<file path="src/rtl/fetch_prefetch_unit.sv">
// Instruction prefetch queue feeding IF/ID.
// One outstanding imem read; redirects flush all but the delay-slot head.
module fetch_prefetch_unit #(
  parameter int unsigned DEPTH    = 4,
  parameter logic [31:0] RESET_PC = 32'h0000_0000
) (
  input  logic        clk,
  input  logic        rst_n,
  input  logic        wpcir,
  input  logic        redirect,
  input  logic [31:0] redirect_pc,
  output logic        imem_req,
  output logic [31:0] imem_addr,
  input  logic        imem_ack,
  input  logic [31:0] imem_rdata,
  output logic [31:0] inst,
  output logic [31:0] pc4,
  output logic        inst_valid
);

  localparam int PW = $clog2(DEPTH);
  localparam int CW = $clog2(DEPTH) + 1;

  typedef enum logic [1:0] {
    IDLE,
    WAIT,
    DROP
  } state_e;

  state_e          state_q, state_d;
  logic [31:0]     pc_q, pc_d;
  logic [31:0]     addr_q, addr_d;
  logic [PW-1:0]   rd_q, rd_d;
  logic [PW-1:0]   wr_q, wr_d;
  logic [CW-1:0]   cnt_q, cnt_d;
  logic [31:0]     inst_mem [DEPTH];
  logic [31:0]     pc4_mem  [DEPTH];

  logic        pop;
  logic        ack;
  logic        push;
  logic        keep;
  logic        room;
  logic [31:0] pc_sel;

  assign inst_valid = (cnt_q != '0);
  assign inst       = inst_valid ? inst_mem[rd_q] : '0;
  assign pc4        = inst_valid ? pc4_mem[rd_q] : '0;
  assign imem_req   = (state_q != IDLE);
  assign imem_addr  = addr_q;

  always_comb begin
    pop    = inst_valid & wpcir;
    ack    = imem_ack & (state_q != IDLE);
    push   = ack & (state_q == WAIT) & ~redirect;
    keep   = inst_valid & ~wpcir;
    pc_sel = redirect ? redirect_pc : pc_q;
    rd_d   = rd_q + PW'(pop);
    if (redirect) begin
      // only an unconsumed head (delay slot) survives
      wr_d  = rd_d + PW'(keep);
      cnt_d = CW'(keep);
    end else begin
      wr_d  = wr_q + PW'(push);
      cnt_d = cnt_q + CW'(push) - CW'(pop);
    end
    room = (cnt_d < CW'(DEPTH));
  end

  always_comb begin
    state_d = state_q;
    addr_d  = addr_q;
    pc_d    = pc_sel;
    if (state_q == IDLE || ack) begin
      if (room) begin
        state_d = WAIT;
        addr_d  = pc_sel;
        pc_d    = pc_sel + 32'd4;
      end else begin
        state_d = IDLE;
      end
    end else if (redirect) begin
      state_d = DROP;
    end
  end

  always_ff @(posedge clk or negedge rst_n) begin
    if (!rst_n) begin
      state_q <= IDLE;
      pc_q    <= RESET_PC;
      addr_q  <= RESET_PC;
      rd_q    <= '0;
      wr_q    <= '0;
      cnt_q   <= '0;
    end else begin
      state_q <= state_d;
      pc_q    <= pc_d;
      addr_q  <= addr_d;
      rd_q    <= rd_d;
      wr_q    <= wr_d;
      cnt_q   <= cnt_d;
    end
  end

  always_ff @(posedge clk) begin
    if (push) begin
      inst_mem[wr_q] <= imem_rdata;
      pc4_mem[wr_q]  <= addr_q + 32'd4;
    end
  end

endmodule

</file>
<file path="config.mk">
export PLATFORM = ihp-sg13g2
export DESIGN_NAME = fetch_prefetch_unit
export DESIGN_NICKNAME = d
export VERILOG_FILES = /design/src/rtl/fetch_prefetch_unit.sv
export SDC_FILE = /design/constraint.sdc
export NUM_CORES = 1
export LEC_CHECK = 0
export ABC_AREA = 1
export BUFFER_PORTS_ARGS = -buffer_cell sg13g2_buf_2
export CAP_MARGIN = 20
export CORE_AREA = 22 22 253 256
export DETAILED_ROUTE_END_ITERATION = 10
export DIE_AREA = 0 0 275 278
export GPL_TIMING_DRIVEN = 0
export PLACE_DENSITY = 0.77
export SETUP_SLACK_MARGIN = 0.4
export SKIP_LAST_GASP = 1
export SYNTH_ARGS = -nofsm -noshare
export SYNTH_HDL_FRONTEND = slang
export SYNTH_SLANG_ARGS = --single-unit
</file>
<file path="constraint.sdc">
create_clock -name clk -period 2.91 [get_ports clk]
set_input_delay 0.1455 -clock clk [delete_from_list [all_inputs] [get_ports clk]]
set_output_delay 0.1455 -clock clk [all_outputs]
set_load 0.01 [all_outputs]
</file>
==> results.json, run 1 <==
{
  "vias": 14700,
  "synth-seq-cells": 329,
  "antenna_found_initial": 0,
  "clkLatencyLatePin_ns": 0.32,
  "layout_common_cells": "dfrbpq_1, a21oi_1, buf_1",
  "multi_input_area_um2": 11000,
  "drive_gt1_share_pct": 11.5,
  "drtIter0Drc": 949,
  "via_per_inst": 5.87,
  "synthXorXnorAreaFrac_pct": 2.45,
  "r2r_cells": 25,
  "syn_avg_cell_area_um2": 15.7,
  "period_minus_slack_ns": 2.52,
  "wl_mm": 71.1,
  "dp_cells": 2393,
  "avgRoutedWirePerCell_um": 28.3,
  "fmax_mhz": 397,
  "grt_start_max_net_pins": 9,
  "ir_drop_v": 0.00776,
  "postRouteAntennaNets": 0,
  "hold_viol_final": 0,
  "cts_tree": "built",
  "overflow": 0,
  "synth-seq-area-share_pct": 55.6,
  "cts.reportedPaths.clkPinSlew_ns": 0.03,
  "io_pins": 167,
  "placementRows": 61,
  "grt_pass1_wl_mm": 107,
  "postLayoutCellArea_um2": 36300,
  "seqPwrFrac_pct": 48.6,
  "cts_buffers": 51,
  "power.internal_mw": 13.9,
  "design.core.area_um2": 53200,
  "die_area_um2": 76500,
  "postPlaceCellArea_um2": 33300,
  "p_sw_mw": 5.87,
  "endpoint_kind": "flip-flop",
  "power_density_nw_per_um2": 545,
  "synth_compound_area_share_pct": 15.5,
  "synthTopCellsByArea": "dfrbpq_1, a21oi_1, o21ai_1, nand2b_1, nor2_1",
  "clock-sinks": 329,
  "drtPass1Iterations": 5,
  "skew_ns": 0.00761,
  "finalNonFillerCells": 2513,
  "start_kind": "flip-flop",
  "status": "complete, no violations",
  "grt_setup_unrepaired": "true",
  "slew_headroom_pct": 88.0,
  "antenna_cells": 0,
  "p_sw_share_pct": 29.6,
  "power_leakage_nw": 1290,
  "synth_top_area_share_pct": 55.6,
  "clockBufferDepth": 3,
  "n_tap_cell": 0,
  "syn2layout_area_growth_pct": 25.4,
  "cts_root_buf": "buf_8",
  "track_usage_pct": 12.0,
  "fin_nets": 2576,
  "syn_inst": 1844,
  "yosys.area.top_type": "dfrbpq_1",
  "netlist_area_um2": 29000,
  "hold_ws_ns": 0.0466,
  "portBuffers": 165,
  "drv_fanout": 0,
  "worstPathArrival_ns": 2.70,
  "ys_types": 28,
  "cts_hold_buf": 0,
  "clkPwrFrac_pct": 20.3,
  "grt_pass1_vias": 14600,
  "die_w_um": 275,
  "min_path_cells": 3,
  "slew_violations": 0,
  "drv_cap": 0,
  "synthMuxAreaShare_pct": 0.939,
  "hp-class": "input pin to flip-flop",
  "fin_crit_sh_pct": 86.5,
  "crit_fanout": 4,
  "max_slew.worst_pin.slew_ns": 0.300,
  "htree_levels": 3,
  "final_core_util_pct": 68.3,
  "final_common_cell": "dfrbpq_1",
  "pwr-share-comb_pct": 31.1,
  "setup-violations-final": 0,
  "initial_core_util_pct": 54.5,
  "synth-simple-area-share_pct": 18.6,
  "gp_congestion": 0.539,
  "fillCellCount": 2550,
  "synth_comb_area_leader": "simple AND/OR/NAND/NOR gates",
  "die_h_um": 278,
  "setup-tns-final_ns": 0,
  "yosysWarnings": 1,
  "seq_area_um2": 16100,
  "drc": 0,
  "post-dp-hpwl_mm": 54.8,
  "critical_path_class": "flip-flop to flip-flop",
  "cp_data_required_time_ns": 3.09
}
-- power groups by stage --
stage | clock network (mW) | logic [mW] | registers, mW
finish | 4.02 | 6.16 | 9.64
global route | 4.18 | 6.85 | 9.76
global placement | 0 | 5.52 | 9.57
floorplan | 0 | 3.48 | 9.47
detailed placement | 0 | 6.00 | 9.64
CTS | 4.02 | 6.09 | 9.61
-- path summary, 6_finish.rpt --
path                                                 from                   endpoint  slack [ns]
worst max register to register   imem_addr[2]$_DFFE_PN0P_   pc4_mem[0][13]$_DFFE_PP_        0.39
max in group asynchronous                           rst_n          pc_q[2]$_DFF_PN0_        2.03
worst min-delay path                        imem_rdata[6]   inst_mem[3][6]$_DFFE_PP_        0.05
min in group asynchronous                           rst_n         pc_q[15]$_DFF_PN0_        0.33
worst max-delay path             imem_addr[2]$_DFFE_PN0P_   pc4_mem[0][13]$_DFFE_PP_        0.39
worst min register to register  inst_mem[0][12]$_DFFE_PP_  inst_mem[0][12]$_DFFE_PP_        0.28
-- metal layers --
layer | vias up | track usage [%] | wire length (um) | share of wire, %
Metal5 | - | 0 | 40 | 0.056
Metal1 | 7340 | - | - | -
Metal2 | 6835 | 31.0 | 37300 | 52
Metal4 | 6 | 0.665 | 4350 | 6.1
Metal3 | 560 | 17.7 | 29400 | 41
-- Yosys cell counts --
| library cell | number |
|---|---|
| nor3_2 | 5 |
| buf_8 | 4 |
| nor3_1 | 8 |
| nor2b_1 | 4 |
| xnor2_1 | 41 |
| nand3_1 | 86 |
| nand2b_1 | 173 |
| inv_1 | 165 |
| tiehi | 1 |
| buf_1 | 114 |
| and2_1 | 4 |
| and3_1 | 1 |
| nor4_1 | 2 |
| nand2_1 | 151 |
| nor2_1 | 214 |
| xor2_1 | 8 |
| dfrbpq_1 | 329 |
| o21ai_1 | 177 |
| a21oi_1 | 318 |
| buf_2 | 3 |
| nand2b_2 | 1 |
| buf_4 | 6 |
| buf_16 | 1 |
| nand2_2 | 3 |
| or3_1 | 1 |
| nand4_1 | 8 |
| mux2_1 | 15 |
| inv_2 | 1 |
-- through the flow --
stage / setup slack (ns) / power (mW)
after floorplan: 0.435 / 12.9
after global placement: -0.185 / 15.1
after detailed placement: -0.395 / 15.6
after CTS: 0.379 / 19.7
after global routing: 0.191 / 20.8
final: 0.392 / 19.8
-- sequential cells by signal (all words and copies together) (netlist names) --
name and flops:
pc4_mem 128, wr_q 2, rd_q 2, state_q 2, pc_q 32, cnt_q 3, imem_addr 32, inst_mem 128
-- worst max-delay path, stage by stage (launching register included) --
cell      delay, ns
dfrbpq_2       0.20
buf_16         0.08
nand2_2        0.05
nor3_2         0.10
nand4_1        0.13
buf_4          0.12
nor3_2         0.13
buf_1          0.11
buf_1          0.07
buf_1          0.07
buf_1          0.07
buf_1          0.07
buf_1          0.07
buf_1          0.07
buf_1          0.09
buf_1          0.08
buf_1          0.07
buf_1          0.07
buf_1          0.06
buf_1          0.06
buf_1          0.06
buf_1          0.10
and2_1         0.13
a21oi_1        0.07
nand2b_2       0.15
a21oi_1        0.10
-- kinds of logic after synthesis --
kind of cell | count (synthesis)
other | 1
AO/OA/AOI/OAI | 495
XOR/XNOR | 49
multiplexers | 15
flip-flops | 329
AND/OR/NAND/NOR | 661
buffers and inverters | 294
-- final cells by class --
cell class / instances / share of cell area [%]
inverters: 166 / 2.51
flip-flops and latches: 329 / 44.4
tie cells: 256 / 5.11
plain buffers: 128 / 2.98
clock buffers: 58 / 6.70
clock inverters: 1 / 0.0150
repair buffers: 355 / 8.09
multi-input cells: 1220 / 30.2
-- what timing repair did --
action                                  4_1_cts  5_1_grt
gates resized for setup                      13       24
endpoints found under the setup margin       62       97
pin swaps                                    12       24
setup buffers                                24       37
(Power assumes the default switching activity.)
==> inputs of run 2 (changes only) <==
--- a/config.mk
+++ b/config.mk
@@ -9,6 +9,7 @@
 export BUFFER_PORTS_ARGS = -buffer_cell sg13g2_buf_2
 export CAP_MARGIN = 20
 export CORE_AREA = 22 22 253 256
+export CTS_BUF_LIST = sg13g2_buf_16
 export DETAILED_ROUTE_END_ITERATION = 10
 export DIE_AREA = 0 0 275 278
 export GPL_TIMING_DRIVEN = 0
==> run 2 against run 1 <==
Against the previous run:
- sequential share of layout area down 0.69 points
- register-to-register slack worse by 0.04 ns
- final cell count up 0.76%
- maximum frequency down 1.6%
- worst setup slack worse by 0.040 ns
- count of clock-buffer cells in the layout unchanged
- non-clock buffer count up 19
==> results.json, run 2 (synthesis results as in run 1) <==
{
  "power.total_mw": 20.2,
  "ir_drop_v": 0.0136,
  "grt_start_max_net_pins": 9,
  "power_leakage_nw": 1270,
  "drtPass1Iterations": 4,
  "htree_levels": 3,
  "power_density_nw_per_um2": 547,
  "grt_setup_unrepaired": "true",
  "path_common_cell": "buf_1",
  "clock-sinks": 329,
  "critical_path_depth": 24,
  "wl_metal3_mm": 29.4,
  "final_core_util_pct": 69.3,
  "final_common_cell": "dfrbpq_1",
  "initial_core_util_pct": 54.5,
  "track_usage_pct": 12.0,
  "endpoint_kind": "flip-flop",
  "antenna_cells": 0,
  "start_kind": "flip-flop",
  "slew_violations": 0,
  "clockBufferDepth": 3,
  "post-place-ws_ns": -0.395,
  "die_w_um": 275,
  "grt_pass1_vias": 14800,
  "skew_ns": 0.00698,
  "slew_headroom_pct": 87.9,
  "via_per_inst": 5.93,
  "cts_root_buf": "buf_16",
  "rrSetupSlack_ns": 0.35,
  "critical_path_class": "flip-flop to flip-flop",
  "syn2layout_area_growth_pct": 27.3,
  "crit_fanout": 4,
  "fin_nets": 2595,
  "cts_tree": "built",
  "cts_buffers": 51,
  "rr_startpoint": "imem_addr[2]$_DFFE_PN0P_",
  "design.core.area_um2": 53200,
  "layout_common_cells": "dfrbpq_1, buf_1, a21oi_1",
  "wl_metal4_mm": 5.64,
  "drive_gt1_share_pct": 13.2,
  "drv_cap": 0,
  "max_slew.worst_pin.slew_ns": 0.303,
  "crit_path_start": "imem_addr[2]$_DFFE_PN0P_",
  "clkLatencyLatePin_ns": 0.27,
  "n_tap_cell": 0,
  "crit_chain": "buf_16 > nand2_2 > nor3_2 > nand4_1 > buf_4 > nor3_2 > nand4_1 > buf_2 > nor3_2 > buf_1 > buf_1 > buf_1 > buf_1 > buf_1 > buf_1 > buf_1 > buf_1 > buf_1 > buf_1 > buf_2 > and2_2 > a21oi_2 > nand2b_2 > a21oi_2",
  "hp-class": "input pin to flip-flop",
  "fmax_mhz": 391,
  "antenna_found_initial": 0,
  "grt_pass1_wl_mm": 108,
  "die_h_um": 278,
  "endpoint": "pc4_mem[3][18]$_DFFE_PP_",
  "crit_buf_inv": 14,
  "wl_mm": 72.5,
  "drv_fanout": 0,
  "placementRows": 61,
  "portBuffers": 165,
  "hold_viol_final": 0,
  "critPathMaxStageDelay_ns": 0.20,
  "status": "complete, no violations",
  "vias": 15000,
  "cpMaxStageDelayCell": "dfrbpq_2",
  "drc": 0,
  "drtIter0Drc": 931,
  "timing.final.ws_setup_ns": 0.353,
  "gp_congestion": 0.539,
  "hp-start": "imem_rdata[6]",
  "r2r-end": "pc4_mem[3][18]$_DFFE_PP_",
  "cp_data_required_time_ns": 3.05,
  "post-dp-hpwl_mm": 54.8,
  "setup-tns-final_ns": 0,
  "worstPathArrival_ns": 2.70,
  "avgRoutedWirePerCell_um": 28.6,
  "drt-metal2-wl_mm": 37.4,
  "overflow": 0,
  "cpLargestDelayFamily": "buffers and inverters",
  "r2r_cells": 24,
  "postRouteAntennaNets": 0,
  "cts.reportedPaths.clkPinSlew_ns": 0.02,
  "io_pins": 167,
  "reg.largest.list": "inst_mem (128), pc4_mem (128)",
  "fin_crit_sh_pct": 87.9,
  "maxUsedRoutingLayer": "Metal5",
  "hold_ws_ns": 0.0945,
  "setup-violations-final": 0,
  "die_area_um2": 76500,
  "period_minus_slack_ns": 2.56
}
## run 2: changes by cell type in the layout (fill, tap and decap cells not counted), sizes merged
cell and change:
buf +19
## run 2: metrics by stage
stage               area (um^2)  cells
finish                    36900   2532
global route              36900   2532
CTS                       36300   2501
detailed placement        33300   2393
global placement          32300   2264
floorplan                 30800   2099
## run 2: final cells by class
| type | count | area (um^2) |
|---|---|---|
| inverters | 166 | 914 |
| fillers | 2496 | 16300 |
| clock buffers | 58 | 2630 |
| multi-input cells | 1220 | 11100 |
| tie cells | 256 | 1860 |
| repair buffers | 374 | 3160 |
| clock inverters | 1 | 5.44 |
| flip-flops and latches | 329 | 16100 |
| plain buffers | 128 | 1080 |
## run 2: power breakdown
| group | total, mW | internal (mW) | switching, mW |
|---|---|---|---|
| registers | 9.65 | 8.91 | 0.745 |
| logic | 6.25 | 2.42 | 3.83 |
| clock network | 4.29 | 2.90 | 1.40 |
| total | 20.2 | 14.2 | 5.97 |
## run 2: worst min-delay path, delay by kind of cell
family,cells,cell delay (ns)
buffers and inverters,2,0.12
AOI/OAI and AO/OA,1,0.06
## run 2: layer usage
layer   vias to the layer above  track usage [%]
Metal4                        7            0.881
Metal5                        -                0
Metal1                     7384                -
Metal3                      697             17.7
Metal2                     6926             31.2
## run 2: how the worst min path moves through the flow
stage	depth (start not counted)	end
after floorplan	0	cnt_q[0]$_DFF_PN0_
after global placement	2	inst_mem[0][12]$_DFFE_PP_
after detailed placement	2	inst_mem[0][24]$_DFFE_PP_
after CTS	3	inst_mem[3][6]$_DFFE_PP_
after global routing	3	inst_mem[3][6]$_DFFE_PP_
final	3	inst_mem[3][6]$_DFFE_PP_
## run 2: repair_timing
| action | CTS | global route |
|---|---|---|
| hold buffers | 0 | 0 |
| setup endpoints to repair | 57 | 104 |
| pin swaps | 11 | 34 |
| setup buffers | 49 | 31 |
| gates resized for setup | 10 | 67 |
==> inputs of run 3 (changes only) <==
--- a/config.mk
+++ b/config.mk
@@ -14,6 +14,7 @@
 export DIE_AREA = 0 0 275 278
 export GPL_TIMING_DRIVEN = 0
 export PLACE_DENSITY = 0.77
+export REMOVE_ABC_BUFFERS = 1
 export SETUP_SLACK_MARGIN = 0.4
 export SKIP_LAST_GASP = 1
 export SYNTH_ARGS = -nofsm -noshare
==> run 3 against run 2 <==
Against the previous run:
- worst setup slack got worse by 0.20 ns
- critical endpoint is now cnt_q[1]$_DFF_PN0_
- final cell count fell by 0.91%
- hold slack got worse by 0.0060 ns
- global-route usage decreased by 0.87 points
- highest routed layer unchanged
==> results.json, run 3 (synthesis results as in run 1) <==
{
  "die_h_um": 278,
  "cts.reportedPaths.clkPinSlew_ns": 0.03,
  "portBuffers": 166,
  "wl_metal3_mm": 29.6,
  "postRouteAntennaNets": 0,
  "endpoint_kind": "flip-flop",
  "n_tap_cell": 0,
  "die_w_um": 275,
  "syn2layout_area_growth_pct": 26.6,
  "drtPass1Iterations": 4,
  "power_density_nw_per_um2": 546,
  "slew_headroom_pct": 88.6,
  "fin_nets": 2572,
  "status": "complete, no violations",
  "cp_data_required_time_ns": 3.05,
  "cts_buffers": 51,
  "drc": 0,
  "crit_fanout": 4,
  "layout_common_cells": "dfrbpq_1, a21oi_1, buf_1",
  "wl_metal4_mm": 2.89,
  "hp-class": "input pin to flip-flop",
  "die_area_um2": 76500,
  "drv_cap": 0,
  "hp-start": "redirect_pc[1]",
  "post-place-ws_ns": -1.67,
  "finalNonFillerCells": 2509,
  "htree_levels": 3,
  "clock-sinks": 329,
  "antenna_found_initial": 0,
  "setup-tns-final_ns": 0,
  "drt-metal2-wl_mm": 35.2,
  "crit_path_start": "cnt_q[1]$_DFF_PN0_",
  "overflow": 0,
  "initial_core_util_pct": 54.5,
  "io_pins": 167,
  "via_per_inst": 5.80,
  "hold_viol_final": 0,
  "grt_setup_unrepaired": "true",
  "fillCellCount": 2551,
  "wl_mm": 67.8,
  "slew_violations": 0,
  "start_kind": "flip-flop",
  "timing.final.ws_setup_ns": 0.154,
  "track_usage_pct": 11.2,
  "fmax_mhz": 363,
  "antenna_cells": 0,
  "rr_startpoint": "cnt_q[1]$_DFF_PN0_",
  "final_common_cell": "dfrbpq_1",
  "gp_congestion": 0.544,
  "ir_drop_v": 0.00638,
  "placementRows": 61,
  "dp_cells": 2340,
  "power.total_mw": 20.0,
  "period_minus_slack_ns": 2.76,
  "clockBufferDepth": 3,
  "worstPathArrival_ns": 2.89,
  "design.core.area_um2": 53200,
  "skew_ns": 0.00568,
  "power_leakage_nw": 1270,
  "cpMaxStageDelayCell": "dfrbpq_2",
  "cts_tree": "built",
  "critPathMaxStageDelay_ns": 0.20,
  "reg.largest.list": "inst_mem (128), pc4_mem (128)",
  "max_slew.worst_pin.slew_ns": 0.287,
  "clkLatencyLatePin_ns": 0.27,
  "seq_area_um2": 16100,
  "cts_root_buf": "buf_16",
  "grt_pass1_wl_mm": 100,
  "drtIter0Drc": 725,
  "fin_crit_sh_pct": 94.7,
  "drive_gt1_share_pct": 12.7,
  "path_common_cell": "buf_1",
  "critical_path_class": "flip-flop to flip-flop",
  "avgRoutedWirePerCell_um": 27.0,
  "setup-violations-final": 0,
  "grt_start_max_net_pins": 9,
  "grt_pass1_vias": 14400,
  "multi_input_area_um2": 11100,
  "final_core_util_pct": 68.9,
  "drv_fanout": 0,
  "post-dp-hpwl_mm": 48.9,
  "vias": 14500
}
-- run 3: final timing paths --
path / to / slack, ns / cells after the start
setup / recovery: cnt_q[1]$_DFF_PN0_ / 0.15 / 32
hold / removal: pc_q[1]$_DFF_PN0_ / 0.09 / 2
setup reg to reg: cnt_q[1]$_DFF_PN0_ / 0.15 / 32
hold reg to reg: inst_mem[2][24]$_DFFE_PP_ / 0.29 / 2
max in group asynchronous: pc_q[29]$_DFF_PN0_ / 2.05 / 5
min in group asynchronous: pc_q[5]$_DFF_PN0_ / 0.21 / 2
-- run 3: critical path: cells and delay by family (launching register included) --
kind | cells | cell delay [ns]
xor gates and xnor gates | 1 | 0.09
and+or+nand+nor | 4 | 0.32
AOI/OAI and AO/OA | 1 | 0.05
buffers and inverters | 26 | 1.96
DFF | 1 | 0.20
-- run 3: power by group --
part,internal (mW),switching (mW)
sequential,8.91,0.701
clock,2.90,1.42
combinational,2.46,3.65
-- run 3: per-stage QoR --
step	cell area, um^2	hold slack [ns]
6_report	36700	0.0886
3_3_place_gp	31300	0.276
3_5_place_dp	32700	0.279
4_1_cts	36000	0.0566
2_1_floorplan	29800	0.243
5_1_grt	36700	0.0623
-- run 3: routing by layer --
metal   vias up  share of wire [%]  GRT usage, %
Metal1     7329                  -             -
Metal2     6792                 52          27.5
Metal3      415                 44          18.0
Metal4        7                4.3         0.307
Metal5        -              0.072             0
-- run 3: what timing repair did --
item,CTS,global route
gates resized for setup,33,61
setup buffers,58,52
setup endpoints to repair,169,76
hold buffers,0,0
pin swaps,18,40
-- run 3: final cells by class --
class / count / share of cell area, %
Sequential cell: 329 / 43.9
Clock buffer: 58 / 7.17
Multi-Input combinational cell: 1220 / 30.2
Inverter: 166 / 2.52
Timing Repair Buffer: 479 / 11.1
Tie cell: 256 / 5.06
Clock inverter: 1 / 0.0148
